Note: the PDK is modified. The flow below ran on ASAP7 with modified .lib files, in which the cells' delays, pin capacitances and power were randomly rescaled. The results are therefore not those of the original ASAP7. The other PDK files (.lef, .gds, wire RC) are unchanged.

File: src/rtl/led_effect_scheduler.sv
// Steps a 7-LED bar through bounce, fill and blink effects at a prescaled rate.
// Effects advance automatically after a set number of steps or on a button pulse.
module led_effect_scheduler #(
   parameter int unsigned CLK_DIV        = 5_000_000,
   parameter int unsigned STEPS_PER_MODE = 14
) (
   input  logic       clk_50M,
   input  logic       rst_n,
   input  logic       switch,
   input  logic       auto_en,
   input  logic       next_btn,
   output logic [6:0] leds,
   output logic [1:0] mode,
   output logic       step_tick
);

   localparam int unsigned DIV_W  = $clog2(CLK_DIV);
   localparam int unsigned STEP_W = $clog2(STEPS_PER_MODE + 1);
   localparam logic [DIV_W-1:0]  DIV_MAX  = DIV_W'(CLK_DIV - 1);
   localparam logic [STEP_W-1:0] STEP_MAX = STEP_W'(STEPS_PER_MODE - 1);

   localparam logic [6:0] PAT_FIRST = 7'b0000001;
   localparam logic [6:0] PAT_BLINK = 7'b1010101;
   localparam logic [6:0] PAT_FULL  = 7'b1111111;

   typedef enum logic [1:0] {
      ST_OFF    = 2'b00,
      ST_BOUNCE = 2'b01,
      ST_FILL   = 2'b10,
      ST_BLINK  = 2'b11
   } state_t;

   state_t              state_q, state_d;
   logic [6:0]          leds_q, leds_d;
   logic                step_tick_q, step_tick_d;
   logic [DIV_W-1:0]    div_cnt_q, div_cnt_d;
   logic [STEP_W-1:0]   step_cnt_q, step_cnt_d;
   logic [2:0]          pos_q, pos_d;
   logic                dir_q, dir_d;
   logic                advance;
   logic [2:0]          pos_nxt;

   // State register and datapath flops.
   always_ff @(posedge clk_50M) begin
      if (!rst_n) begin
         state_q     <= ST_OFF;
         leds_q      <= 7'd0;
         step_tick_q <= 1'b0;
         div_cnt_q   <= '0;
         step_cnt_q  <= '0;
         pos_q       <= 3'd0;
         dir_q       <= 1'b0;
      end else begin
         state_q     <= state_d;
         leds_q      <= leds_d;
         step_tick_q <= step_tick_d;
         div_cnt_q   <= div_cnt_d;
         step_cnt_q  <= step_cnt_d;
         pos_q       <= pos_d;
         dir_q       <= dir_d;
      end
   end

   // Next-state, effect sequencing and prescaler.
   always_comb begin
      state_d    = state_q;
      leds_d     = leds_q;
      div_cnt_d  = div_cnt_q;
      step_cnt_d = step_cnt_q;
      pos_d      = pos_q;
      dir_d      = dir_q;
      advance    = 1'b0;
      pos_nxt    = dir_q ? (pos_q - 3'd1) : (pos_q + 3'd1);

      if (!switch) begin
         state_d    = ST_OFF;
         leds_d     = 7'd0;
         div_cnt_d  = '0;
         step_cnt_d = '0;
         pos_d      = 3'd0;
         dir_d      = 1'b0;
      end else if (state_q == ST_OFF) begin
         state_d    = ST_BOUNCE;
         leds_d     = PAT_FIRST;
         div_cnt_d  = '0;
         step_cnt_d = '0;
         pos_d      = 3'd0;
         dir_d      = 1'b0;
      end else begin
         // A button and an auto-advance in the same cycle still move one mode.
         advance = next_btn || (step_tick_q && auto_en && (step_cnt_q == STEP_MAX));
         if (advance) begin
            div_cnt_d  = '0;
            step_cnt_d = '0;
            pos_d      = 3'd0;
            dir_d      = 1'b0;
            unique case (state_q)
               ST_BOUNCE: begin
                  state_d = ST_FILL;
                  leds_d  = PAT_FIRST;
               end
               ST_FILL: begin
                  state_d = ST_BLINK;
                  leds_d  = PAT_BLINK;
               end
               default: begin
                  state_d = ST_BOUNCE;
                  leds_d  = PAT_FIRST;
               end
            endcase
         end else if (step_tick_q) begin
            div_cnt_d  = '0;
            step_cnt_d = (step_cnt_q == STEP_MAX) ? step_cnt_q : (step_cnt_q + STEP_W'(1));
            unique case (state_q)
               ST_BOUNCE: begin
                  pos_d  = pos_nxt;
                  leds_d = 7'd1 << pos_nxt;
                  if (pos_nxt == 3'd6) begin
                     dir_d = 1'b1;
                  end else if (pos_nxt == 3'd0) begin
                     dir_d = 1'b0;
                  end
               end
               ST_FILL: begin
                  leds_d = (leds_q == PAT_FULL) ? 7'd0 : {leds_q[5:0], 1'b1};
               end
               default: begin
                  leds_d = ~leds_q;
               end
            endcase
         end else begin
            div_cnt_d = div_cnt_q + DIV_W'(1);
         end
      end

      // Registered strobe is high exactly while the prescaler sits at its last count.
      step_tick_d = switch && (div_cnt_d == DIV_MAX);
   end

   assign leds      = leds_q;
   assign mode      = state_q;
   assign step_tick = step_tick_q;

endmodule

File: config.mk
export PLATFORM = asap7
export DESIGN_NAME = led_effect_scheduler
export DESIGN_NICKNAME = d
export VERILOG_FILES = /design/src/rtl/led_effect_scheduler.sv
export SDC_FILE = /design/constraint.sdc
export NUM_CORES = 1
export LEC_CHECK = 0
export BC_NLDM_LIB_FILES = /design/modified/asap7sc7p5t_AO_RVT_FF_nldm_211120.lib /design/modified/asap7sc7p5t_INVBUF_RVT_FF_nldm_220122.lib /design/modified/asap7sc7p5t_OA_RVT_FF_nldm_211120.lib /design/modified/asap7sc7p5t_SIMPLE_RVT_FF_nldm_211120.lib /design/modified/asap7sc7p5t_SEQ_RVT_FF_nldm_220123.lib
export BUFFER_PORTS_ARGS = -buffer_cell BUFx2_ASAP7_75t_R
export CAP_MARGIN = 40
export CELL_PAD_IN_SITES_DETAIL_PLACEMENT = 1
export CELL_PAD_IN_SITES_GLOBAL_PLACEMENT = 1
export CORE_MARGIN = 1.5
export CORE_UTILIZATION = 48
export CORNER = BC
export CTS_CLUSTER_SIZE = 14
export DETAILED_ROUTE_END_ITERATION = 7
export PLACE_DENSITY_LB_ADDON = 0.1
export SLEW_MARGIN = 20
export SYNTH_ARGS = -nofsm -noshare
export SYNTH_HDL_FRONTEND = slang
export SYNTH_SLANG_ARGS = --single-unit
File: constraint.sdc
# times in ps, capacitances in fF
create_clock -name clk_50M -period 330 [get_ports clk_50M]
set_input_delay 99 -clock clk_50M [delete_from_list [all_inputs] [get_ports clk_50M]]
set_output_delay 99 -clock clk_50M [all_outputs]
set_load 1 [all_outputs]
File: asap7_excerpts/config.mk
# From asap7/config.mk (excerpt)
# A value set with ?= is a default, which the design's own settings replace.
export DONT_USE_CELLS          = *x1p*_ASAP7* *xp*_ASAP7*
export DONT_USE_CELLS          += SDF* ICG*
export MIN_ROUTING_LAYER       ?= M2
export MIN_CLK_ROUTING_LAYER   ?= M4
export MAX_ROUTING_LAYER       ?= M7
File: asap7_excerpts/tech.lef
# From asap7/lef/asap7_tech_1x_201209.lef (excerpt)
LAYER M2
  TYPE ROUTING ;
  DIRECTION HORIZONTAL ;
  WIDTH 0.018 ;
  PITCH 0.045 0.036 ;
END M2
LAYER M3
  TYPE ROUTING ;
  DIRECTION VERTICAL ;
  PITCH 0.036 ;
  WIDTH 0.018 ;
END M3
LAYER M4
  TYPE ROUTING ;
  DIRECTION HORIZONTAL ;
  PITCH 0.048 ;
  WIDTH 0.024 ;
END M4
LAYER M5
  TYPE ROUTING ;
  DIRECTION VERTICAL ;
  PITCH 0.048 ;
  WIDTH 0.024 ;
END M5
LAYER M6
  TYPE ROUTING ;
  DIRECTION HORIZONTAL ;
  PITCH 0.064 ;
  WIDTH 0.032 ;
END M6
LAYER M7
  TYPE ROUTING ;
  DIRECTION VERTICAL ;
  PITCH 0.064 ;
  WIDTH 0.032 ;
  TYPE ROUTING ;
  DIRECTION VERTICAL ;
END M7
# From asap7/lef/asap7sc7p5t_28_R_1x_220121a.lef (excerpt)
SITE asap7sc7p5t
  CLASS CORE ;
  SIZE 0.054 BY 0.270 ;
END asap7sc7p5t
File: asap7_excerpts/setRC.tcl
# From asap7/setRC.tcl (excerpt)
# kohm/um and fF/um, for estimates until the routed wires are extracted.
set_layer_rc -layer M2 -resistance 4.62311E-02 -capacitance 1.84542E-01
set_layer_rc -layer M3 -resistance 3.63251E-02 -capacitance 1.53955E-01
set_layer_rc -layer M4 -resistance 2.03083E-02 -capacitance 1.89434E-01
set_layer_rc -layer M5 -resistance 1.93005E-02 -capacitance 1.71593E-01
set_layer_rc -layer M6 -resistance 1.18619E-02 -capacitance 1.76146E-01
set_layer_rc -layer M7 -resistance 1.25311E-02 -capacitance 1.47030E-01
set_wire_rc -signal -resistance 3.23151E-02 -capacitance 1.73323E-01
set_wire_rc -clock -resistance 5.13971E-02 -capacitance 1.44549E-01
File: asap7_excerpts/modified/cells.lib
/* modified .lib (not the original values) */
/* Excerpt of the modified library that the flow read. Cells: for some kinds of gate, the type with
   the most instances after synthesis (run 1). It also covers part of the worst setup path after
   synthesis (run 1). Some of that path's arcs have their delay table, with only the index points
   near the path's slews and loads. Further tables are examples, with their first few index points
   only. All files have the units and conditions of the first. Everything else is left out. */
/* /design/modified/asap7sc7p5t_AO_RVT_FF_nldm_211120.lib (modified) */
library (asap7sc7p5t_AO_RVT_FF_nldm_211120) {
  delay_model : table_lookup;
  capacitive_load_unit (1,ff);
  leakage_power_unit : "1pW";
  time_unit : "1ps";
  voltage_unit : "1V";
  input_threshold_pct_fall : 50;
  input_threshold_pct_rise : 50;
  nom_voltage : 0.77;
  output_threshold_pct_fall : 50;
  output_threshold_pct_rise : 50;
  slew_lower_threshold_pct_fall : 10;
  slew_lower_threshold_pct_rise : 10;
  slew_upper_threshold_pct_fall : 90;
  slew_upper_threshold_pct_rise : 90;
  lu_table_template (delay_template_7x7_x1) {
    variable_1 : input_net_transition;
    variable_2 : total_output_net_capacitance;
  }
  cell (AO21x1_ASAP7_75t_R) {
    area : 0.08748;
    leakage_power () {
      value : 82.0151;
    }
    pin (Y) {
      direction : output;
      function : "(A1 * A2) + (B)";
      max_capacitance : 46.08;
      timing () {
        related_pin : "A1";
        timing_sense : positive_unate;
        timing_type : combinational;
        cell_rise (delay_template_7x7_x1) {
          index_1 ("5, 10");
          index_2 ("0.72, 1.44");
          values ( \
            "8.24469, 9.76565", \
            "8.83174, 10.3552" \
          );
        }
      }
    }
    pin (A1) {
      direction : input;
      capacitance : 0.74401;
      rise_capacitance : 0.74401;
      fall_capacitance : 0.733916;
    }
    pin (A2) {
      direction : input;
      capacitance : 0.761008;
      rise_capacitance : 0.761008;
      fall_capacitance : 0.760801;
    }
    pin (B) {
      direction : input;
      capacitance : 0.761356;
      rise_capacitance : 0.752182;
      fall_capacitance : 0.761356;
    }
  }
}
/* /design/modified/asap7sc7p5t_INVBUF_RVT_FF_nldm_220122.lib (modified) */
library (asap7sc7p5t_INVBUF_RVT_FF_nldm_211120) {
  lu_table_template (delay_template_7x7_x1) {
    variable_1 : input_net_transition;
    variable_2 : total_output_net_capacitance;
  }
  cell (BUFx2_ASAP7_75t_R) {
    area : 0.0729;
    leakage_power () {
      value : 130.468;
    }
    pin (Y) {
      direction : output;
      function : "A";
      max_capacitance : 92.16;
      timing () {
        related_pin : "A";
        timing_sense : positive_unate;
        timing_type : combinational;
        cell_rise (delay_template_7x7_x1) {
          index_1 ("5, 10, 20");
          index_2 ("1.44, 2.88, 5.76");
          values ( \
            "10.7797, 12.7225, 16.1674", \
            "12.075, 14.0128, 17.4598", \
            "14.3705, 16.2962, 19.7345" \
          );
        }
      }
    }
    pin (A) {
      direction : input;
      capacitance : 0.669369;
      rise_capacitance : 0.669369;
      fall_capacitance : 0.668979;
    }
  }
  cell (INVx1_ASAP7_75t_R) {
    area : 0.04374;
    leakage_power () {
      value : 47.9458;
    }
    pin (Y) {
      direction : output;
      function : "!A";
      max_capacitance : 46.08;
      timing () {
        related_pin : "A";
        timing_sense : negative_unate;
        timing_type : combinational;
        cell_rise (delay_template_7x7_x1) {
          index_1 ("5, 10");
          index_2 ("0.72, 1.44");
          values ( \
            "3.50068, 4.83177", \
            "4.49689, 5.96524" \
          );
        }
      }
    }
    pin (A) {
      direction : input;
      capacitance : 0.827296;
      rise_capacitance : 0.82725;
      fall_capacitance : 0.827296;
    }
  }
}
/* /design/modified/asap7sc7p5t_OA_RVT_FF_nldm_211120.lib (modified) */
library (asap7sc7p5t_OA_RVT_FF_nldm_211120) {
  lu_table_template (delay_template_7x7_x1) {
    variable_1 : input_net_transition;
    variable_2 : total_output_net_capacitance;
  }
  cell (OA211x2_ASAP7_75t_R) {
    area : 0.11664;
    leakage_power () {
      value : 138.436;
    }
    pin (Y) {
      direction : output;
      function : "(A1 * B * C) + (A2 * B * C)";
      max_capacitance : 92.16;
      timing () {
        related_pin : "A1";
        timing_sense : positive_unate;
        timing_type : combinational;
        cell_rise (delay_template_7x7_x1) {
          index_1 ("5, 10, 20");
          index_2 ("1.44, 2.88, 5.76");
          values ( \
            "18.5846, 21.3538, 25.9273", \
            "19.9476, 22.6248, 27.2203", \
            "22.5716, 25.3139, 29.8921" \
          );
        }
      }
    }
    pin (A1) {
      direction : input;
      capacitance : 0.643988;
      rise_capacitance : 0.6386;
      fall_capacitance : 0.643988;
    }
    pin (A2) {
      direction : input;
      capacitance : 0.678799;
      rise_capacitance : 0.67838;
      fall_capacitance : 0.678799;
    }
    pin (B) {
      direction : input;
      capacitance : 0.52005;
      rise_capacitance : 0.52005;
      fall_capacitance : 0.512046;
    }
    pin (C) {
      direction : input;
      capacitance : 0.532241;
      rise_capacitance : 0.532241;
      fall_capacitance : 0.522579;
    }
  }
}
/* /design/modified/asap7sc7p5t_SIMPLE_RVT_FF_nldm_211120.lib (modified) */
library (asap7sc7p5t_SIMPLE_RVT_FF_nldm_250407) {
  lu_table_template (delay_template_7x7) {
    variable_1 : input_net_transition;
    variable_2 : total_output_net_capacitance;
  }
  power_lut_template (power_template_7x7) {
    variable_1 : input_transition_time;
    variable_2 : total_output_net_capacitance;
  }
  cell (AND3x1_ASAP7_75t_R) {
    area : 0.08748;
    cell_leakage_power : 85.1166;
    leakage_power () {
      value : 85.1166;
    }
    pin (Y) {
      direction : output;
      function : "(A * B * C)";
      max_capacitance : 46.08;
      internal_power () {
        related_pin : "C";
        rise_power (power_template_7x7) {
          index_1 ("5, 10, 20");
          index_2 ("0.72, 1.44");
          values ( \
            "0.293321, 0.301287", \
            "0.284672, 0.292552", \
            "0.276647, 0.281802" \
          );
        }
      }
    }
    pin (A) {
      direction : input;
      capacitance : 0.653322;
      rise_capacitance : 0.652422;
      fall_capacitance : 0.653322;
    }
    pin (B) {
      direction : input;
      capacitance : 0.612447;
      rise_capacitance : 0.612447;
      fall_capacitance : 0.601276;
    }
    pin (C) {
      direction : input;
      capacitance : 0.645417;
      rise_capacitance : 0.645417;
      fall_capacitance : 0.633478;
    }
  }
  cell (AND5x2_ASAP7_75t_R) {
    area : 0.2916;
    pin (Y) {
      direction : output;
      function : "(A * B * C * D * E)";
      max_capacitance : 368.64;
      timing () {
        related_pin : "E";
        timing_sense : positive_unate;
        timing_type : combinational;
        cell_rise (delay_template_7x7) {
          index_1 ("10, 20");
          index_2 ("5.76, 11.52");
          values ( \
            "32.3115, 40.3109", \
            "33.3961, 41.3952" \
          );
        }
      }
    }
    pin (A) {
      direction : input;
      capacitance : 1.08663;
      rise_capacitance : 1.08328;
      fall_capacitance : 1.08663;
    }
    pin (B) {
      direction : input;
      capacitance : 1.0386;
      rise_capacitance : 1.0386;
      fall_capacitance : 1.00759;
    }
    pin (C) {
      direction : input;
      capacitance : 1.07039;
      rise_capacitance : 1.07039;
      fall_capacitance : 1.03911;
    }
    pin (D) {
      direction : input;
      capacitance : 1.03709;
      rise_capacitance : 1.03709;
      fall_capacitance : 1.00225;
    }
    pin (E) {
      direction : input;
      capacitance : 1.02537;
      rise_capacitance : 1.02537;
      fall_capacitance : 0.990492;
    }
  }
  cell (NAND2x1_ASAP7_75t_R) {
    area : 0.08748;
    cell_leakage_power : 149.697;
    leakage_power () {
      value : 149.697;
    }
    pin (Y) {
      direction : output;
      function : "(!A) + (!B)";
      max_capacitance : 46.08;
      timing () {
        related_pin : "A";
        timing_sense : negative_unate;
        timing_type : combinational;
        cell_rise (delay_template_7x7) {
          index_1 ("5, 10");
          index_2 ("0.72, 1.44");
          values ( \
            "9.22838, 11.6111", \
            "11.1788, 13.5758" \
          );
        }
      }
      internal_power () {
        related_pin : "B";
        rise_power (power_template_7x7) {
          index_1 ("5, 10, 20");
          index_2 ("0.72, 1.44, 2.88");
          values ( \
            "0.238273, 0.260509, 0.280855", \
            "0.217319, 0.236611, 0.259051", \
            "0.209911, 0.221452, 0.236936" \
          );
        }
      }
    }
    pin (A) {
      direction : input;
      capacitance : 1.41346;
      rise_capacitance : 1.41346;
      fall_capacitance : 1.36936;
    }
    pin (B) {
      direction : input;
      capacitance : 1.41552;
      rise_capacitance : 1.41341;
      fall_capacitance : 1.41552;
    }
  }
  cell (NOR2x1_ASAP7_75t_R) {
    area : 0.08748;
    cell_leakage_power : 65.5982;
    leakage_power () {
      value : 65.5982;
    }
    pin (Y) {
      direction : output;
      function : "(!A * !B)";
      max_capacitance : 46.08;
      timing () {
        related_pin : "A";
        timing_sense : negative_unate;
        timing_type : combinational;
        cell_rise (delay_template_7x7) {
          index_1 ("5, 10, 20");
          index_2 ("0.72, 1.44");
          values ( \
            "5.69748, 7.28375", \
            "6.72087, 8.35777", \
            "8.03932, 9.99096" \
          );
        }
      }
    }
    pin (A) {
      direction : input;
      capacitance : 0.980496;
      rise_capacitance : 0.947475;
      fall_capacitance : 0.980496;
    }
    pin (B) {
      direction : input;
      capacitance : 0.993771;
      rise_capacitance : 0.993771;
      fall_capacitance : 0.992007;
    }
  }
  cell (OR2x6_ASAP7_75t_R) {
    area : 0.17496;
    pin (Y) {
      direction : output;
      function : "(A) + (B)";
      max_capacitance : 184.32;
      timing () {
        related_pin : "B";
        timing_sense : positive_unate;
        timing_type : combinational;
        cell_fall (delay_template_7x7) {
          index_1 ("20, 40");
          index_2 ("2.88, 5.76");
          values ( \
            "18.4034, 20.0948", \
            "21.6217, 23.3617" \
          );
        }
      }
    }
    pin (A) {
      direction : input;
      capacitance : 1.36894;
      rise_capacitance : 1.36894;
      fall_capacitance : 1.36782;
    }
    pin (B) {
      direction : input;
      capacitance : 1.3631;
      rise_capacitance : 1.33255;
      fall_capacitance : 1.3631;
    }
  }
  cell (OR3x1_ASAP7_75t_R) {
    area : 0.08748;
    cell_leakage_power : 85.1838;
    leakage_power () {
      value : 85.1838;
    }
    pin (Y) {
      direction : output;
      function : "(A) + (B) + (C)";
      max_capacitance : 46.08;
    }
    pin (A) {
      direction : input;
      capacitance : 0.804045;
      rise_capacitance : 0.804045;
      fall_capacitance : 0.802534;
    }
    pin (B) {
      direction : input;
      capacitance : 0.75422;
      rise_capacitance : 0.739796;
      fall_capacitance : 0.75422;
    }
    pin (C) {
      direction : input;
      capacitance : 0.79491;
      rise_capacitance : 0.77879;
      fall_capacitance : 0.79491;
    }
  }
  cell (OR4x2_ASAP7_75t_R) {
    area : 0.11664;
    pin (Y) {
      direction : output;
      function : "(A) + (B) + (C) + (D)";
      max_capacitance : 92.16;
      timing () {
        related_pin : "A";
        timing_sense : positive_unate;
        timing_type : combinational;
        cell_fall (delay_template_7x7) {
          index_1 ("20, 40, 80");
          index_2 ("2.88, 5.76, 11.52");
          values ( \
            "29.2508, 33.6591, 40.8695", \
            "33.9827, 38.3586, 45.575", \
            "41.4457, 45.8936, 53.2439" \
          );
        }
      }
    }
    pin (A) {
      direction : input;
      capacitance : 0.808052;
      rise_capacitance : 0.808052;
      fall_capacitance : 0.80664;
    }
    pin (B) {
      direction : input;
      capacitance : 0.755183;
      rise_capacitance : 0.740796;
      fall_capacitance : 0.755183;
    }
    pin (C) {
      direction : input;
      capacitance : 0.75237;
      rise_capacitance : 0.737369;
      fall_capacitance : 0.75237;
    }
    pin (D) {
      direction : input;
      capacitance : 0.774549;
      rise_capacitance : 0.757696;
      fall_capacitance : 0.774549;
    }
  }
  cell (OR5x1_ASAP7_75t_R) {
    area : 0.11664;
    pin (Y) {
      direction : output;
      function : "(A) + (B) + (C) + (D) + (E)";
      max_capacitance : 46.08;
      timing () {
        related_pin : "E";
        timing_sense : positive_unate;
        timing_type : combinational;
        cell_fall (delay_template_7x7) {
          index_1 ("10, 20, 40");
          index_2 ("2.88, 5.76");
          values ( \
            "34.1658, 41.3012", \
            "35.3836, 42.5083", \
            "37.3977, 44.549" \
          );
        }
      }
    }
    pin (A) {
      direction : input;
      capacitance : 0.697828;
      rise_capacitance : 0.697828;
      fall_capacitance : 0.695486;
    }
    pin (B) {
      direction : input;
      capacitance : 0.642648;
      rise_capacitance : 0.628633;
      fall_capacitance : 0.642648;
    }
    pin (C) {
      direction : input;
      capacitance : 0.640183;
      rise_capacitance : 0.625488;
      fall_capacitance : 0.640183;
    }
    pin (D) {
      direction : input;
      capacitance : 0.640682;
      rise_capacitance : 0.624846;
      fall_capacitance : 0.640682;
    }
    pin (E) {
      direction : input;
      capacitance : 0.690828;
      rise_capacitance : 0.673983;
      fall_capacitance : 0.690828;
    }
  }
  cell (XNOR2x2_ASAP7_75t_R) {
    area : 0.16038;
    cell_leakage_power : 205.305;
    leakage_power () {
      value : 205.305;
    }
    pin (Y) {
      direction : output;
      function : "(A * B) + (!A * !B)";
      max_capacitance : 92.16;
      timing () {
        related_pin : "A";
        timing_sense : non_unate;
        timing_type : combinational;
        cell_rise (delay_template_7x7) {
          index_1 ("5, 10");
          index_2 ("1.44, 2.88, 5.76");
          values ( \
            "19.9059, 22.0826, 25.9906", \
            "21.0151, 23.197, 27.101" \
          );
        }
      }
    }
    pin (A) {
      direction : input;
      capacitance : 1.158;
      rise_capacitance : 1.15114;
      fall_capacitance : 1.158;
    }
    pin (B) {
      direction : input;
      capacitance : 1.08534;
      rise_capacitance : 1.08534;
      fall_capacitance : 0.982492;
    }
  }
}
/* /design/modified/asap7sc7p5t_SEQ_RVT_FF_nldm_220123.lib (modified) */
library (asap7sc7p5t_SEQ_RVT_FF_nldm_220123) {
  lu_table_template (delay_template_7x7) {
    variable_1 : input_net_transition;
    variable_2 : total_output_net_capacitance;
  }
  power_lut_template (passive_power_template_7x1) {
    variable_1 : input_transition_time;
  }
  cell (DFFHQNx1_ASAP7_75t_R) {
    area : 0.2916;
    leakage_power () {
      value : 168.782;
    }
    pin (QN) {
      direction : output;
      function : "IQN";
      max_capacitance : 46.08;
      timing () {
        related_pin : "CLK";
        timing_sense : non_unate;
        timing_type : rising_edge;
        cell_fall (delay_template_7x7) {
          index_1 ("5, 10");
          index_2 ("2.88, 5.76, 11.52");
          values ( \
            "48.216, 58.4936, 75.6356", \
            "49.9902, 60.2666, 77.3916" \
          );
        }
      }
    }
    pin (CLK) {
      direction : input;
      capacitance : 0.610752;
      rise_capacitance : 0.605415;
      fall_capacitance : 0.610752;
      internal_power () {
        when : "(!D * !QN)";
        fall_power (passive_power_template_7x1) {
          index_1 ("5, 10, 20");
          values ( \
            "0.445262, 0.441668, 0.438469" \
          );
        }
      }
    }
    pin (D) {
      direction : input;
      capacitance : 0.726979;
      rise_capacitance : 0.726979;
      fall_capacitance : 0.72453;
    }
    ff (IQN,IQNN) {
      clocked_on : "CLK";
      next_state : "!D";
    }
  }
}
The following results are with the modified .lib, not the original.
## Yosys cells after proc, flatten, opt, wreduce, memory -nomap -nowiden

Cells that the tools add are included.
Widths: inputs -> output; s select.

| word-level totals | value |
|---|---|
| register bits after elaboration | 41 |
| input port bits | 5 |
| output and inout bits | 10 |
| word-level logic and storage cells | 56 |

| operators by class | value |
|---|---|
| shifts and indexed selects | 1 |
| add/subtract/negate cells | 4 |
| equality and inequality tests | 6 |
| bitwise operators | 4 |
| reductions and logical operators | 16 |
| muxes and demuxes | 16 |

Operators by type and width:

| kind | number |
|---|---|
| $mux 23 | 4 |
| $mux 7 | 4 |
| $add 23x1->23 const B | 1 |
| $eq 23x23->1 const B | 1 |
| $pmux 7 s2 | 1 |
| $eq 7x7->1 const B | 1 |
| $not 7->7 | 1 |
| $shl 1x3->7 const A | 1 |
| $reduce_and 2->1 | 3 |
| $reduce_bool 2->1 | 3 |
| $mux 1 | 5 |
| $add 4x1->4 const B | 1 |
| $eq 4x4->1 const B | 1 |
| $pmux 2 s2 | 1 |
| $reduce_or 4->1 | 1 |
| $add 3x1->3 const B | 1 |
| $eq 3x3->1 const B | 1 |
| $logic_and 1x1->1 | 3 |
| $logic_not 3->1 | 1 |
| $mux 3 | 1 |
| $not 1->1 | 3 |
| $reduce_and 3->1 | 1 |
| $reduce_bool 3->1 | 1 |
| $reduce_or 3->1 | 1 |
| other kinds (5) | 5 |

## Logic depth before layout (Yosys ltp)

Gate-level depths: netlist (run 1).

| logic depth | value |
|---|---|
| depth after elaboration | 8 |
| mapped depth | 8 |
| gate-level depth less buffers | 6 |

## Worst setup path before layout (run 1)

Ideal clock, no wire load.

| timing | value |
|---|---|
| kind | register to register |
| from | register div_cnt_q[0] |
| to | register step_tick_q, in the netlist step_tick |
| data required time | 312.2 ps |
| setup slack | 88.7 ps |
| buffers on the path | 0 |
| stages on the path, launching flop included | 7 |
| clock period less this slack | 241.3 ps |
| library setup time | 17.8 ps |
| data arrival time | 223.5 ps |
| path through | DFFHQNx1 OR4x2 OR4x2 OR5x1 OR2x6 NAND2x1 AND5x2 |

| between the ends | value |
|---|---|
| cells in the longest elaborated chain, start to end | 7 |

RTL lines:

| item | line | source |
|---|---|---|
| start, declared | 36 | `logic [DIV_W-1:0] div_cnt_q, div_cnt_d;` |
| start signal, assigned | 57 | `div_cnt_q <= div_cnt_d;` |
| $add 23x1->23 | 132 | `div_cnt_d = div_cnt_q + DIV_W'(1);` |
| $mux 23 | 111 | `end else if (step_tick_q) begin` |
| $mux 23 | 92 | `if (advance) begin` |
| $mux 23 | 82 | `end else if (state_q == ST_OFF) begin` |
| $mux 23 | 75 | `if (!switch) begin` |
| $eq 23x23->1 | 137 | `step_tick_d = switch && (div_cnt_d == DIV_MAX);` |
| $logic_and 1x1->1 | 137 |  |
| end signal, assigned | 56 | `step_tick_q <= step_tick_d;` |
| end, declared | 35 | `logic step_tick_q, step_tick_d;` |

No other way between the ends.
A chain may end at the register's enable or synchronous reset.

## Worst setup path after layout (run 1)

Ends and elaborated chain as after synthesis.

## Use of the excerpt's cells after synthesis (run 1)

Cells by type:

| cell | number | total area (µm²) |
|---|---|---|
| DFFHQNx1 | 41 | 11.956 |
| NAND2x1 | 25 | 2.187 |
| INVx1 | 23 | 1.006 |
| AND3x1 | 21 | 1.837 |
| OR3x1 | 18 | 1.575 |
| XNOR2x2 | 6 | 0.962 |
| OA211x2 | 6 | 0.700 |
| AO21x1 | 6 | 0.525 |
| NOR2x1 | 4 | 0.350 |
| BUFx2 | 4 | 0.292 |
| OR4x2 | 3 | 0.350 |
| OR5x1 | 2 | 0.233 |
| AND5x2 | 1 | 0.292 |
| OR2x6 | 1 | 0.175 |
| types not in the excerpt (16) | 75 | 8.296 |
| total | 236 | 30.735 |

## Slew, load and delay along the worst setup path after synthesis (run 1)

Ideal clock, no wire load.

| start of the path | value |
|---|---|
| kind | register to register |
| launch clock arrival | 0.0 ps |

Arc by arc:

| cell | pins | edges | input slew (ps) | fanout | output load (fF) | cell delay (ps) |
|---|---|---|---|---|---|---|
| DFFHQNx1 | CLK->QN | rise->fall | 0.0 | 6 | 5.35 | 55.3 |
| OR4x2 | A->Y | fall->fall | 42.1 | 8 | 6.63 | 39.8 |
| OR4x2 | A->Y | fall->fall | 21.6 | 8 | 6.77 | 35.3 |
| OR5x1 | E->Y | fall->fall | 21.7 | 3 | 3.43 | 36.9 |
| OR2x6 | B->Y | fall->fall | 21.5 | 3 | 3.33 | 18.9 |
| NAND2x1 | A->Y | fall->rise | 7.9 | 1 | 1.03 | 11.4 |
| AND5x2 | E->Y | rise->rise | 15.1 | 1 | 0.73 | 25.9 |

| end of the path | value |
|---|---|
| data arrival time | 223.5 ps |
| data required time | 312.2 ps |
| setup slack | 88.7 ps |

The following results are with the modified .lib, not the original.
==> summary by stage, run 1 <==
Critical path
The required time at the worst-slack endpoint is around 360 ps. In this run the worst path has a maximum fanout of 8. For the worst setup path, the data arrival time is about 280 ps. The worst setup path is captured at a flip-flop. The critical path is of the flip-flop to flip-flop type.

STA classifies the critical path startpoint as a flip-flop.

CTS
The clock network latency to the later pin of the worst-skew pair is 36 ps. The cts-stage hold buffer count is 0. The buffers inserted during post-CTS setup optimization is 0. CTS saw 41 sinks. TritonCTS built the clock tree. In this run the clock root is driven by a BUFx2_ASAP7_75t_R. Counting along the longest clock path gives a buffer depth of 2. The total clock buffers created by CTS is 5. After clock tree synthesis, the clock-pin slew on the worst setup and hold paths is 27 ps. After clock tree synthesis, the repair step resized 0 gates. The H-tree level count is 2.

Cells and area
With fillers left out, the area of the finished cells amounts to 33.7 um^2. From synthesis to final layout, the design area changed by 9.72%. 0 antenna diodes ended up in the layout.

The layout cell share with drive strength beyond 1 is between 20 and 30%. At the end of the flow, the number of nets in the layout was 257. Measured on the finished design, the core utilization comes to 54.3%. The non-filler instance count after layout is 311.

The layout has 440 filler cells.

STA
Setup slack closes at 77.4 ps. For the final database, setup skew stands at 4.21 ps. The hold violation count in the final report came to 0. The worst slew margin relative to its limit is 76.5%. The total count of max-transition violations in the final report came to 0. The final setup violation count is 0. In the finished design, the share of the clock period the worst path needs comes to about 77%. The final-layout setup total negative slack is 0 ps. Setup repair after global routing left no endpoint under its margin. At the pin with the least slew margin, the transition time is 75.3 ps.

Subtracting the final worst setup slack from the clock period gives 253 ps. The tightest hold path in the finished design has a slack of between 50 and 60 ps. For this run, the top clock speed supported by timing is 3.96 GHz.

Power
The switching power share of the total is between 30% and 40%. The part of the total power dissipated in combinational logic is 6.8%. Per report_power, the clock group accounts for 44.6% of the total. Sequential cells burn between 40 and 50% of the power.

The peak supply drop is between 0.002 and 0.0025 V. Dividing total power by cell area gives a power density of 7060 nW/um^2. The internal power component is 155 uW. In this run the power spent charging and discharging nets is 82.9 uW. The static leakage is about 26 nW. Total power for the finished layout comes to 238 uW.

Placed design
The post-placement worst setup slack is 67.5 ps. The number of instances in the placed design is 303. The area of placed instances is 33.1 um^2.

At the end of routability-driven placement, the weighted congestion stood at 0.538. The count of buffers from port buffering is 14. Detailed placement ended at an HPWL of 446 um.

Detailed routing
The detailed router finished its first iteration with 66 violations. The total iterations of the first detailed-routing run is 3. The via count of the routed design is 2128.

After detailed routing, the average wire length per cell comes to 1.86 um. The via density per instance is about 6.8. The sum of routed wire length over all layers is 577 um. The number of routed nets with antenna violations is 0. The DRC violations left is 0.

Yosys
The leading register cell type out of synthesis is DFFHQNx1_ASAP7_75t_R. Counting every instance in the synthesized netlist gives 236. Ranked by total cell area, the synthesized netlist is headed by DFFHQNx1_ASAP7_75t_R, NAND2x1_ASAP7_75t_R, AND3x1_ASAP7_75t_R, OR3x1_ASAP7_75t_R, AND2x2_ASAP7_75t_R. The average instance in the mapped netlist occupies 0.130 um^2.

By area, the combinational part of the netlist is dominated by simple AND/OR/NAND/NOR gates. The post-synthesis async set-or-reset flop share is 0%. The synthesized netlist devotes 6.26% of its cell area to XOR and XNOR gates.

The area fraction in and, or, nand and nor cells after synthesis is 37.7%. The total nets after synthesis is 241. In the post-synthesis netlist, the cell with the most instances is DFFHQNx1_ASAP7_75t_R. The synthesized-area fraction occupied by ao, oa, aoi and oai cells is 12.4%. The synthesis warning total is 1. The sequential element share of the synthesized area is 38.9%.

The distinct cell type count of the synthesized netlist is 30. The biggest area contributor in the post-synthesis netlist is DFFHQNx1_ASAP7_75t_R. The synthesized design contains 41 register bits. The cell area that synthesis handed to floorplanning was between 30 and 40 um^2. Of the total synthesized cell area, the portion taken by full adders, half adders and majority gates is 0%.

By count the netlist is led by DFFHQNx1_ASAP7_75t_R, NAND2x1_ASAP7_75t_R, INVx1_ASAP7_75t_R. The area share of the largest cell type after synthesis is 38.9%.

Global routing
The maximum number of pins on one net before global-route repair is 21. The via count of the first global-routing pass is 2045. The first global-routing pass estimated 967 um of wire. After global routing the overflow that remains totals 0. Global routing consumed, over all layers together, about 6% of the routing resources.

Flow run
The reported max-cap violation count is 0.

Die
The initial core utilization is between 40% and 50%. The horizontal extent of the die is between 10 and 15 um. Row generation in the floorplan step produced 29 rows. The vertical die dimension is approximately 11 um.

The I/O pin total is 15. The floorplan step defined a core boundary enclosing 62.2 um^2. The floorplan step defined a die boundary enclosing 121 um^2.

Min path
The tightest min-delay check is of the flip-flop to flip-flop type.

Status
The run finished with clean final reports.
-- layer usage --
| layer | track usage [%] | vias up | wire length [um] |
|---|---|---|---|
| M7 | 0 | - | 0 |
| M6 | 0 | 0 | 0 |
| M3 | 13.3 | 52 | 308 |
| M2 | 12.6 | 1202 | 226 |
| M5 | 1.56 | 0 | 12 |
| M4 | 1.61 | 9 | 30 |
| M1 | - | 865 | - |
-- final timing paths --
| kind | endpoint | startpoint | slack (ps) | cells past startpoint |
|---|---|---|---|---|
| setup / recovery | step_tick$_SDFF_PN0_ | div_cnt_q[0]$_SDFF_PN0_ | 77 | 6 |
| hold / removal | div_cnt_q[19]$_SDFF_PN0_ | div_cnt_q[19]$_SDFF_PN0_ | 52 | 2 |
| setup reg to reg | step_tick$_SDFF_PN0_ | div_cnt_q[0]$_SDFF_PN0_ | 77 | 6 |
| hold reg to reg | div_cnt_q[19]$_SDFF_PN0_ | div_cnt_q[19]$_SDFF_PN0_ | 52 | 2 |
-- registers in the layout (all words and copies together), names as in the netlist --
| signal | cells |
|---|---|
| dir_q | 1 |
| div_cnt_q | 23 |
| leds | 7 |
| pos_q | 3 |
| step_cnt_q | 4 |
| step_tick | 1 |
| mode | 2 |
-- critical path, stage by stage, from the launching register on --
cell	delay [ps]
DFFHQNx1_ASAP7_75t_R	65
OR4x2_ASAP7_75t_R	42
OR4x2_ASAP7_75t_R	37
OR5x1_ASAP7_75t_R	38
OR2x6_ASAP7_75t_R	19
NAND2x1_ASAP7_75t_R	13
AND5x2_ASAP7_75t_R	26
-- kinds of logic (layout without fill, tap and decap cells) --
logic type	Yosys count	in the layout
compound gates	33	33
xor+xnor	12	12
buf+inv	29	46
flops	41	41
simple gates	121	121
-- cell type report --
| cell class | count | area (um^2) | share of cell area (%) |
|---|---|---|---|
| clock buffer | 7 | 0.598 | 1.77 |
| sequential | 41 | 12.0 | 35.5 |
| timing repair buffer | 15 | 1.11 | 3.29 |
| clock inverter | 1 | 0.0583 | 0.173 |
| inverter | 23 | 1.01 | 2.98 |
| multi-input combinational | 166 | 17.3 | 51.3 |
| tap | 58 | 1.69 | 5.02 |
-- layout by cell type, fill, tap and decap left out, types with 2 or more instances in the layout --
master / Yosys / final
DFFHQNx1_ASAP7_75t_R: 41 / 41
OR4x2_ASAP7_75t_R: 3 / 3
AND2x2_ASAP7_75t_R: 17 / 17
XNOR2x2_ASAP7_75t_R: 6 / 6
OAI21x1_ASAP7_75t_R: 5 / 5
AND3x1_ASAP7_75t_R: 21 / 21
BUFx2_ASAP7_75t_R: 4 / 19
OR3x4_ASAP7_75t_R: 2 / 2
NAND2x1_ASAP7_75t_R: 25 / 25
OA21x2_ASAP7_75t_R: 3 / 3
OAI22x1_ASAP7_75t_R: 3 / 3
AO221x1_ASAP7_75t_R: 3 / 3
AO21x1_ASAP7_75t_R: 6 / 6
XOR2x2_ASAP7_75t_R: 6 / 6
BUFx4f_ASAP7_75t_R: 0 / 2
OR2x2_ASAP7_75t_R: 6 / 6
OR4x1_ASAP7_75t_R: 3 / 3
OR5x1_ASAP7_75t_R: 2 / 2
AND4x1_ASAP7_75t_R: 10 / 10
AOI21x1_ASAP7_75t_R: 4 / 4
NOR2x1_ASAP7_75t_R: 4 / 4
INVx1_ASAP7_75t_R: 23 / 23
OR3x1_ASAP7_75t_R: 18 / 18
OA211x2_ASAP7_75t_R: 6 / 6
AND5x1_ASAP7_75t_R: 6 / 6
AO32x1_ASAP7_75t_R: 3 / 3
-- power by group through the flow --
| stage | sequential, mW | combinational, mW | clock, mW |
|---|---|---|---|
| after floorplan | 0.119 | 0.0134 | 0 |
| after global placement | 0.120 | 0.0162 | 0 |
| after detailed placement | 0.120 | 0.0163 | 0 |
| after CTS | 0.116 | 0.0163 | 0.108 |
| after global routing | 0.116 | 0.0171 | 0.113 |
| final | 0.116 | 0.0163 | 0.106 |
Power figures use the tool's default switching activity.
==> inputs of run 2 (changes only) <==
Clock period 330 ps to 237 ps, I/O delays scaled along.
The following results are with the modified .lib, not the original.
==> summary by stage, run 2 (synthesis results as in run 1) <==
Status
The run finished with clean final reports.

STA
The hold violation count in the final report was 0 (unchanged). The final setup violation count is 0 (unchanged). The total count of max-transition violations in the final report is 0 (unchanged). The worst slew margin relative to its limit is 80.6% (+4.2 points). The post-route minimum period came to 223 ps (-29.9 ps). The worst setup skew after layout is 3.71 ps (-0.500 ps). The actual transition at the worst max-transition pin is 62.0 ps (-13.3 ps). The post-route clock period utilization is 94.0% (+17 points). The achievable frequency is 4.49 GHz (+13%).

Setup repair after global routing left no endpoint under its margin. The final-layout setup total negative slack is 0 ps (unchanged).

Global routing
The sum of overflow across all layers after global routing is 0 (unchanged). The overall routing resource usage is 6.38% (+0.33 points). The via count of the first global-routing pass is 2084 (+1.9%). The first-pass GRT wire length came to 1.01 mm (+4.3%). The maximum number of pins on one net before global-route repair is 21 (unchanged).

Cells and area
The register ranked first by flip-flop count is div_cnt_q. The combined area of the multi-input logic cells is 17.3 um^2 (unchanged). The non-filler instance count after layout is 327 (+5.1%). The filler cell count in the final layout is 451 (+2.5%).

The number of antenna repair diodes is 0 (unchanged). The number of nets in the finished design is 273 (+6.2%). The layout cell share with drive strength beyond 1 is 34.2% (+4.6 points). The number of flip-flops in the largest register was 23 (unchanged). The sequential cell area in the final layout was 12.0 um^2 (+0.12%). The top cell types in the final layout, fill and taps aside, are DFFHQNx1_ASAP7_75t_R, NAND2x1_ASAP7_75t_R, INVx1_ASAP7_75t_R, AND3x1_ASAP7_75t_R, BUFx2_ASAP7_75t_R.

Relative to the synthesized area, the layout overhead comes to 15.2%. The library cell used most frequently in the layout, excluding fill and tap cells, is DFFHQNx1_ASAP7_75t_R.

Critical path
Among all stages on the critical path, the largest delay is contributed by DFFHQNx1_ASAP7_75t_R. The biggest cell delay along the critical path was 57 ps (-8 ps). The critical path goes through OR4x2 > OR4x2 > OR5x1 > OR2x6 > NAND2x1 > AND5x2.

The data arrival time of the critical path is 249 ps (-29 ps). The most frequent cell on the critical path is OR4x2_ASAP7_75t_R. Broken down by cell family, the worst path's largest delay share belongs to simple AND/OR/NAND/NOR gates. The worst path buffer plus inverter count is 0 (unchanged).

STA classifies the critical path startpoint as a flip-flop. The class of the most critical setup path is flip-flop to flip-flop. The kind of capture point of the worst setup path is a flip-flop. The required time at the worst-slack endpoint is 264 ps (-93 ps). The maximum fanout along the worst path came to 5 (-3).

Power
The part of the total power dissipated in combinational logic was 6.8% (about the same). The switching power share of the total was 32.5% (-2.3 points). The share of total power in sequential cells is 42.6% (-6.0 points). The static leakage is 30.5 nW (+15%). The proportion of power drawn by the clock network came to 50.6% (+6.0 points). The total power consumption of the routed design is 375 uW (+58%). The internal power component is 253 uW (+63%). The peak supply drop is 0.00301 V (+21%).

The power per cell area came to 10600 nW/um^2 (+50%). The net switching power of the design came to 122 uW (+47%).

CTS
The cts-stage hold buffer count is 0 (unchanged). The clock transition at the registers of the reported paths is 28 ps (about the same). The number of buffers on the longest clock path is 2 (unchanged). The buffers inserted during post-CTS setup optimization is 0 (unchanged). The cell at the root of the clock tree is BUFx2_ASAP7_75t_R. The clock network latency to the later pin of the worst-skew pair was 36 ps (about the same). The sink count of the clock tree came to 41 (unchanged). The H-tree level count is 2 (unchanged). The total clock buffers created by CTS was 5 (unchanged). The clock tree from TritonCTS is built. The post-cts sizing count was 0 (unchanged).

Detailed routing
The sum of routed wire length over all layers is 619 um (+7.3%). The via count of the routed design came to 2233 (+4.9%). The DRC violations left is 0 (unchanged). The via density per instance is 6.83 (-0.20%). The total iterations of the first detailed-routing run is 4 (+1). The routed length per placed instance is 1.89 um (+2.0%). The number of routed nets with antenna violations is 0 (unchanged).

The first-iteration detailed-routing DRC count is 53 (-20%).

Die
The area enclosed by the die boundary is 121 um^2 (unchanged). The I/O pin total is 15 (unchanged). The placement row count is 29 (unchanged). The vertical die dimension came to 11.0 um (unchanged). The horizontal extent of the die is 11.0 um (unchanged).

The initial core utilization is 49.4% (unchanged). The core outline area is 62.2 um^2 (unchanged).

Placed design
The routability congestion estimate is 0.534 (-0.60%). The estimated wirelength of the detail-placed design was 480 um (+7.6%). The number of instances in the placed design is 319 (+5.3%). The count of buffers from port buffering came to 14 (unchanged).

Min path
The tightest min-delay check is of the primary input to flip-flop type.

Flow run
The reported max-cap violation count is 0 (unchanged).
## run 2: cell type report
cell class	count	area share, %
multi-input cells	166	48.9
flip-flops and latches	41	33.8
repair buffers	31	7.08
well taps	58	4.78
inverters	23	2.84
clock buffers	6	2.27
clock inverters	2	0.329
## run 2: stage by stage
| step | area (um^2) | util, % | hold slack, ps | setup slack (ps) |
|---|---|---|---|---|
| global route | 35.4 | 57.0 | 38.7 | 8.70 |
| CTS | 35.4 | 57.0 | 39.8 | 13.7 |
| floorplan | 30.7 | - | 48.9 | -0.384 |
| global placement | 34.5 | 55.5 | 50.1 | 9.91 |
| finish | 35.4 | 57.0 | 41.0 | 14.3 |
| detailed placement | 34.5 | 55.5 | 50.3 | 8.01 |
## run 2: power by group through the flow
stage	sequential [mW]	combinational, mW	clock [mW]
2_1_floorplan	0.166	0.0186	0
6_report	0.160	0.0256	0.190
3_5_place_dp	0.166	0.0254	0
5_1_grt	0.160	0.0267	0.200
4_1_cts	0.160	0.0254	0.193
3_3_place_gp	0.166	0.0252	0
## run 2: worst reg2reg max path, stage delays in order (launching register included)
cell	delay, ps
DFFHQNx1_ASAP7_75t_R	57
OR4x2_ASAP7_75t_R	33
OR4x2_ASAP7_75t_R	33
OR5x1_ASAP7_75t_R	33
OR2x6_ASAP7_75t_R	20
NAND2x1_ASAP7_75t_R	13
AND5x2_ASAP7_75t_R	26
## run 2: worst paths after layout
kind | depth (start not counted) | to | start | slack [ps]
max reg2reg | 6 | step_tick$_SDFF_PN0_ | div_cnt_q[2]$_SDFF_PN0_ | 14
max | 6 | step_tick$_SDFF_PN0_ | div_cnt_q[2]$_SDFF_PN0_ | 14
min | 2 | mode[0]$_SDFFE_PN0P_ | switch | 41
min reg2reg | 2 | div_cnt_q[21]$_SDFF_PN0_ | div_cnt_q[21]$_SDFF_PN0_ | 52
## run 2: metal layers
metal | routed length [um] | GRT usage, % | share of wire [%] | vias to the layer above
M3 | 292 | 12.2 | 47 | 86
M6 | 0 | 0 | 0 | 0
M7 | 0 | 0 | 0 | -
M4 | 39 | 2.07 | 6.3 | 16
M5 | 10 | 1.39 | 1.6 | 0
M2 | 277 | 15.4 | 45 | 1234
M1 | - | - | - | 897
==> inputs of run 3 (changes only) <==
Settings changed: RECOVER_POWER set to 100.
The following results are with the modified .lib, not the original.
==> summary by stage, run 3 (synthesis results as in run 1) <==
STA
The achievable frequency came to 4.43 GHz (-1.3%). The actual transition at the worst max-transition pin came to 62.3 ps (+0.267 ps). The worst slew margin relative to its limit is 80.5% (-0.083 points).

The post-route clock period utilization is 95.2% (+1.3 points). The worst setup skew after layout is 3.60 ps (-0.108 ps). The final setup violation count came to 0 (unchanged). The post-route minimum period is 226 ps (+2.96 ps). The total count of max-transition violations in the final report is 0 (unchanged). Setup repair after global routing left no endpoint under its margin. The hold violation count in the final report is 0 (unchanged). The final-layout setup total negative slack came to 0 ps (unchanged).

Cells and area
The utilization of the core after routing is 56.7% (-0.26 points). The number of antenna repair diodes came to 0 (unchanged). The register with the most flip-flops in the final layout is div_cnt_q.

The layout cell share with drive strength beyond 1 is 34.2% (unchanged). The final design area excluding fillers was 35.2 um^2 (-0.45%). The non-filler instance count after layout is 327 (unchanged). The library cells used most frequently in the layout, excluding fill and tap cells, are DFFHQNx1_ASAP7_75t_R, BUFx2_ASAP7_75t_R, NAND2x1_ASAP7_75t_R, INVx1_ASAP7_75t_R, AND3x1_ASAP7_75t_R. The area added between synthesis and finish is 14.7%. The sequential cell area in the final layout is 12.0 um^2 (unchanged). The filler cell count in the final layout is 455 (+0.89%).

The number of flip-flops in the largest register is 23 (unchanged). The library cell used most frequently in the layout, excluding fill and tap cells, is DFFHQNx1_ASAP7_75t_R. The number of nets in the finished design is 273 (unchanged). The combined area of the multi-input logic cells is 17.2 um^2 (-0.34%).

Detailed routing
The total M4 wirelength after detailed routing is 42 um (+7.7%). The number of routed nets with antenna violations is 0 (unchanged). The first-iteration detailed-routing DRC count came to 53 (unchanged).

The via density per instance is 6.82 (-0.13%). The routed length per placed instance was 1.89 um (-0.32%). The DRC violations left is 0 (unchanged).

The sum of routed wire length over all layers is 617 um (-0.32%). The via count of the routed design is 2230 (-0.13%). The total iterations of the first detailed-routing run is 2 (-2). The M3 wire length was 289 um (-1.0%). The length of routed wiring on M2 is 274 um (-1.1%).

Placed design
The count of buffers from port buffering is 14 (unchanged). The estimated wirelength of the detail-placed design is 480 um (unchanged). The area of placed instances is 34.5 um^2 (unchanged). The routability congestion estimate is 0.534 (unchanged). The number of instances in the placed design came to 319 (unchanged).

Global routing
The overall routing resource usage came to 6.38% (unchanged). The first-pass GRT wire length is 1.01 mm (unchanged). The via count of the first global-routing pass was 2084 (unchanged). The maximum number of pins on one net before global-route repair was 21 (unchanged).

The sum of overflow across all layers after global routing is 0 (unchanged).

Critical path
The class of the most critical setup path is flip-flop to flip-flop. The required time at the worst-slack endpoint is 264 ps (about the same). The data arrival time of the critical path is 252 ps (+3 ps). The startpoint of the lowest-slack register-to-register path is div_cnt_q[2]$_SDFF_PN0_.

The maximum fanout along the worst path was 5 (unchanged). The worst setup path is launched from a flip-flop. The worst setup path startpoint is div_cnt_q[2]$_SDFF_PN0_. The worst reg2reg path endpoint is step_tick$_SDFF_PN0_. The worst-case reg-to-reg path depth is 6 (unchanged). The worst setup path is captured at a flip-flop.

The most critical setup path has its endpoint at step_tick$_SDFF_PN0_. The minimum setup slack among reg-to-reg paths is 11 ps (-3 ps).

CTS
The buffers inserted during post-CTS setup optimization is 0 (unchanged). The cts-stage hold buffer count came to 0 (unchanged). The number of buffers on the longest clock path is 2 (unchanged). The sink count of the clock tree is 41 (unchanged). The cell at the root of the clock tree is BUFx2_ASAP7_75t_R. The total clock buffers created by CTS is 5 (unchanged). The H-tree level count is 2 (unchanged). The clock transition at the registers of the reported paths was 28 ps (about the same). The post-cts sizing count is 0 (unchanged). TritonCTS built the clock tree. The clock network latency to the later pin of the worst-skew pair is 36 ps (about the same).

Power
The static leakage is 29.9 nW (-2.0%). The power per cell area is 10600 nW/um^2 (+0.40%). The total power consumption of the routed design is 375 uW (about the same).

The peak supply drop was 0.00301 V (+0.14%).

Die
The I/O pin total was 15 (unchanged). The horizontal extent of the die is 11.0 um (unchanged). The vertical die dimension is 11.0 um (unchanged).

The initial core utilization is 49.4% (unchanged). The placement row count is 29 (unchanged). The core outline area is 62.2 um^2 (unchanged). The area enclosed by the die boundary is 121 um^2 (unchanged).

Min path
The startpoint of the lowest-slack hold path is switch. The classification of the worst-slack hold path is primary input to flip-flop.

Status
The run finished with clean final reports.

Flow run
The reported max-cap violation count is 0 (unchanged).
## run 3: critical path: stages (launching register included)
cell and delay [ps]:
DFFHQNx1_ASAP7_75t_R 57, OR4x2_ASAP7_75t_R 33, OR4x2_ASAP7_75t_R 32, OR5x1_ASAP7_75t_R 31
OR2x4_ASAP7_75t_R 24, NAND2x1_ASAP7_75t_R 13, AND5x2_ASAP7_75t_R 26
## run 3: through the flow
step           setup WS [ps]  hold slack, ps
6_report                11.3            40.6
5_1_grt                 5.35            38.7
4_1_cts                 13.7            39.8
3_5_place_dp            8.01            50.3
3_3_place_gp            9.91            50.1
2_1_floorplan         -0.384            48.9
## run 3: layer usage
| metal | up-vias | track usage [%] | part of all wire [%] |
|---|---|---|---|
| M7 | - | 0 | 0 |
| M2 | 1226 | 15.4 | 44 |
| M1 | 897 | - | - |
| M3 | 93 | 12.2 | 47 |
| M6 | 0 | 0 | 0 |
| M5 | 0 | 1.39 | 1.6 |
| M4 | 14 | 2.07 | 6.8 |
## run 3: cell type report
cell class              count  area share [%]
clock inverters             2           0.331
inverters                  23            2.85
clock buffers               6            2.28
well taps                  58            4.80
flip-flops and latches     41            34.0
multi-input cells         166            48.9
repair buffers             31            6.83
## run 3: worst min-delay path by stage
stage,endpoint,slack [ps],cells after the start
after floorplan,div_cnt_q[21]$_SDFF_PN0_,49,2
after global placement,div_cnt_q[21]$_SDFF_PN0_,50,2
after detailed placement,div_cnt_q[21]$_SDFF_PN0_,50,2
after CTS,leds[0]$_SDFFE_PN0P_,40,2
after global routing,mode[0]$_SDFFE_PN0P_,39,2
final,mode[0]$_SDFFE_PN0P_,41,2
## run 3: report_power, final
part	total, mW	leakage [nW]	switching (mW)	internal [mW]
logic	0.0253	21.1	0.0161	0.00925
clock network	0.190	1.11	0.105	0.0851
registers	0.160	7.62	0.00126	0.159
total	0.375	29.9	0.122	0.253
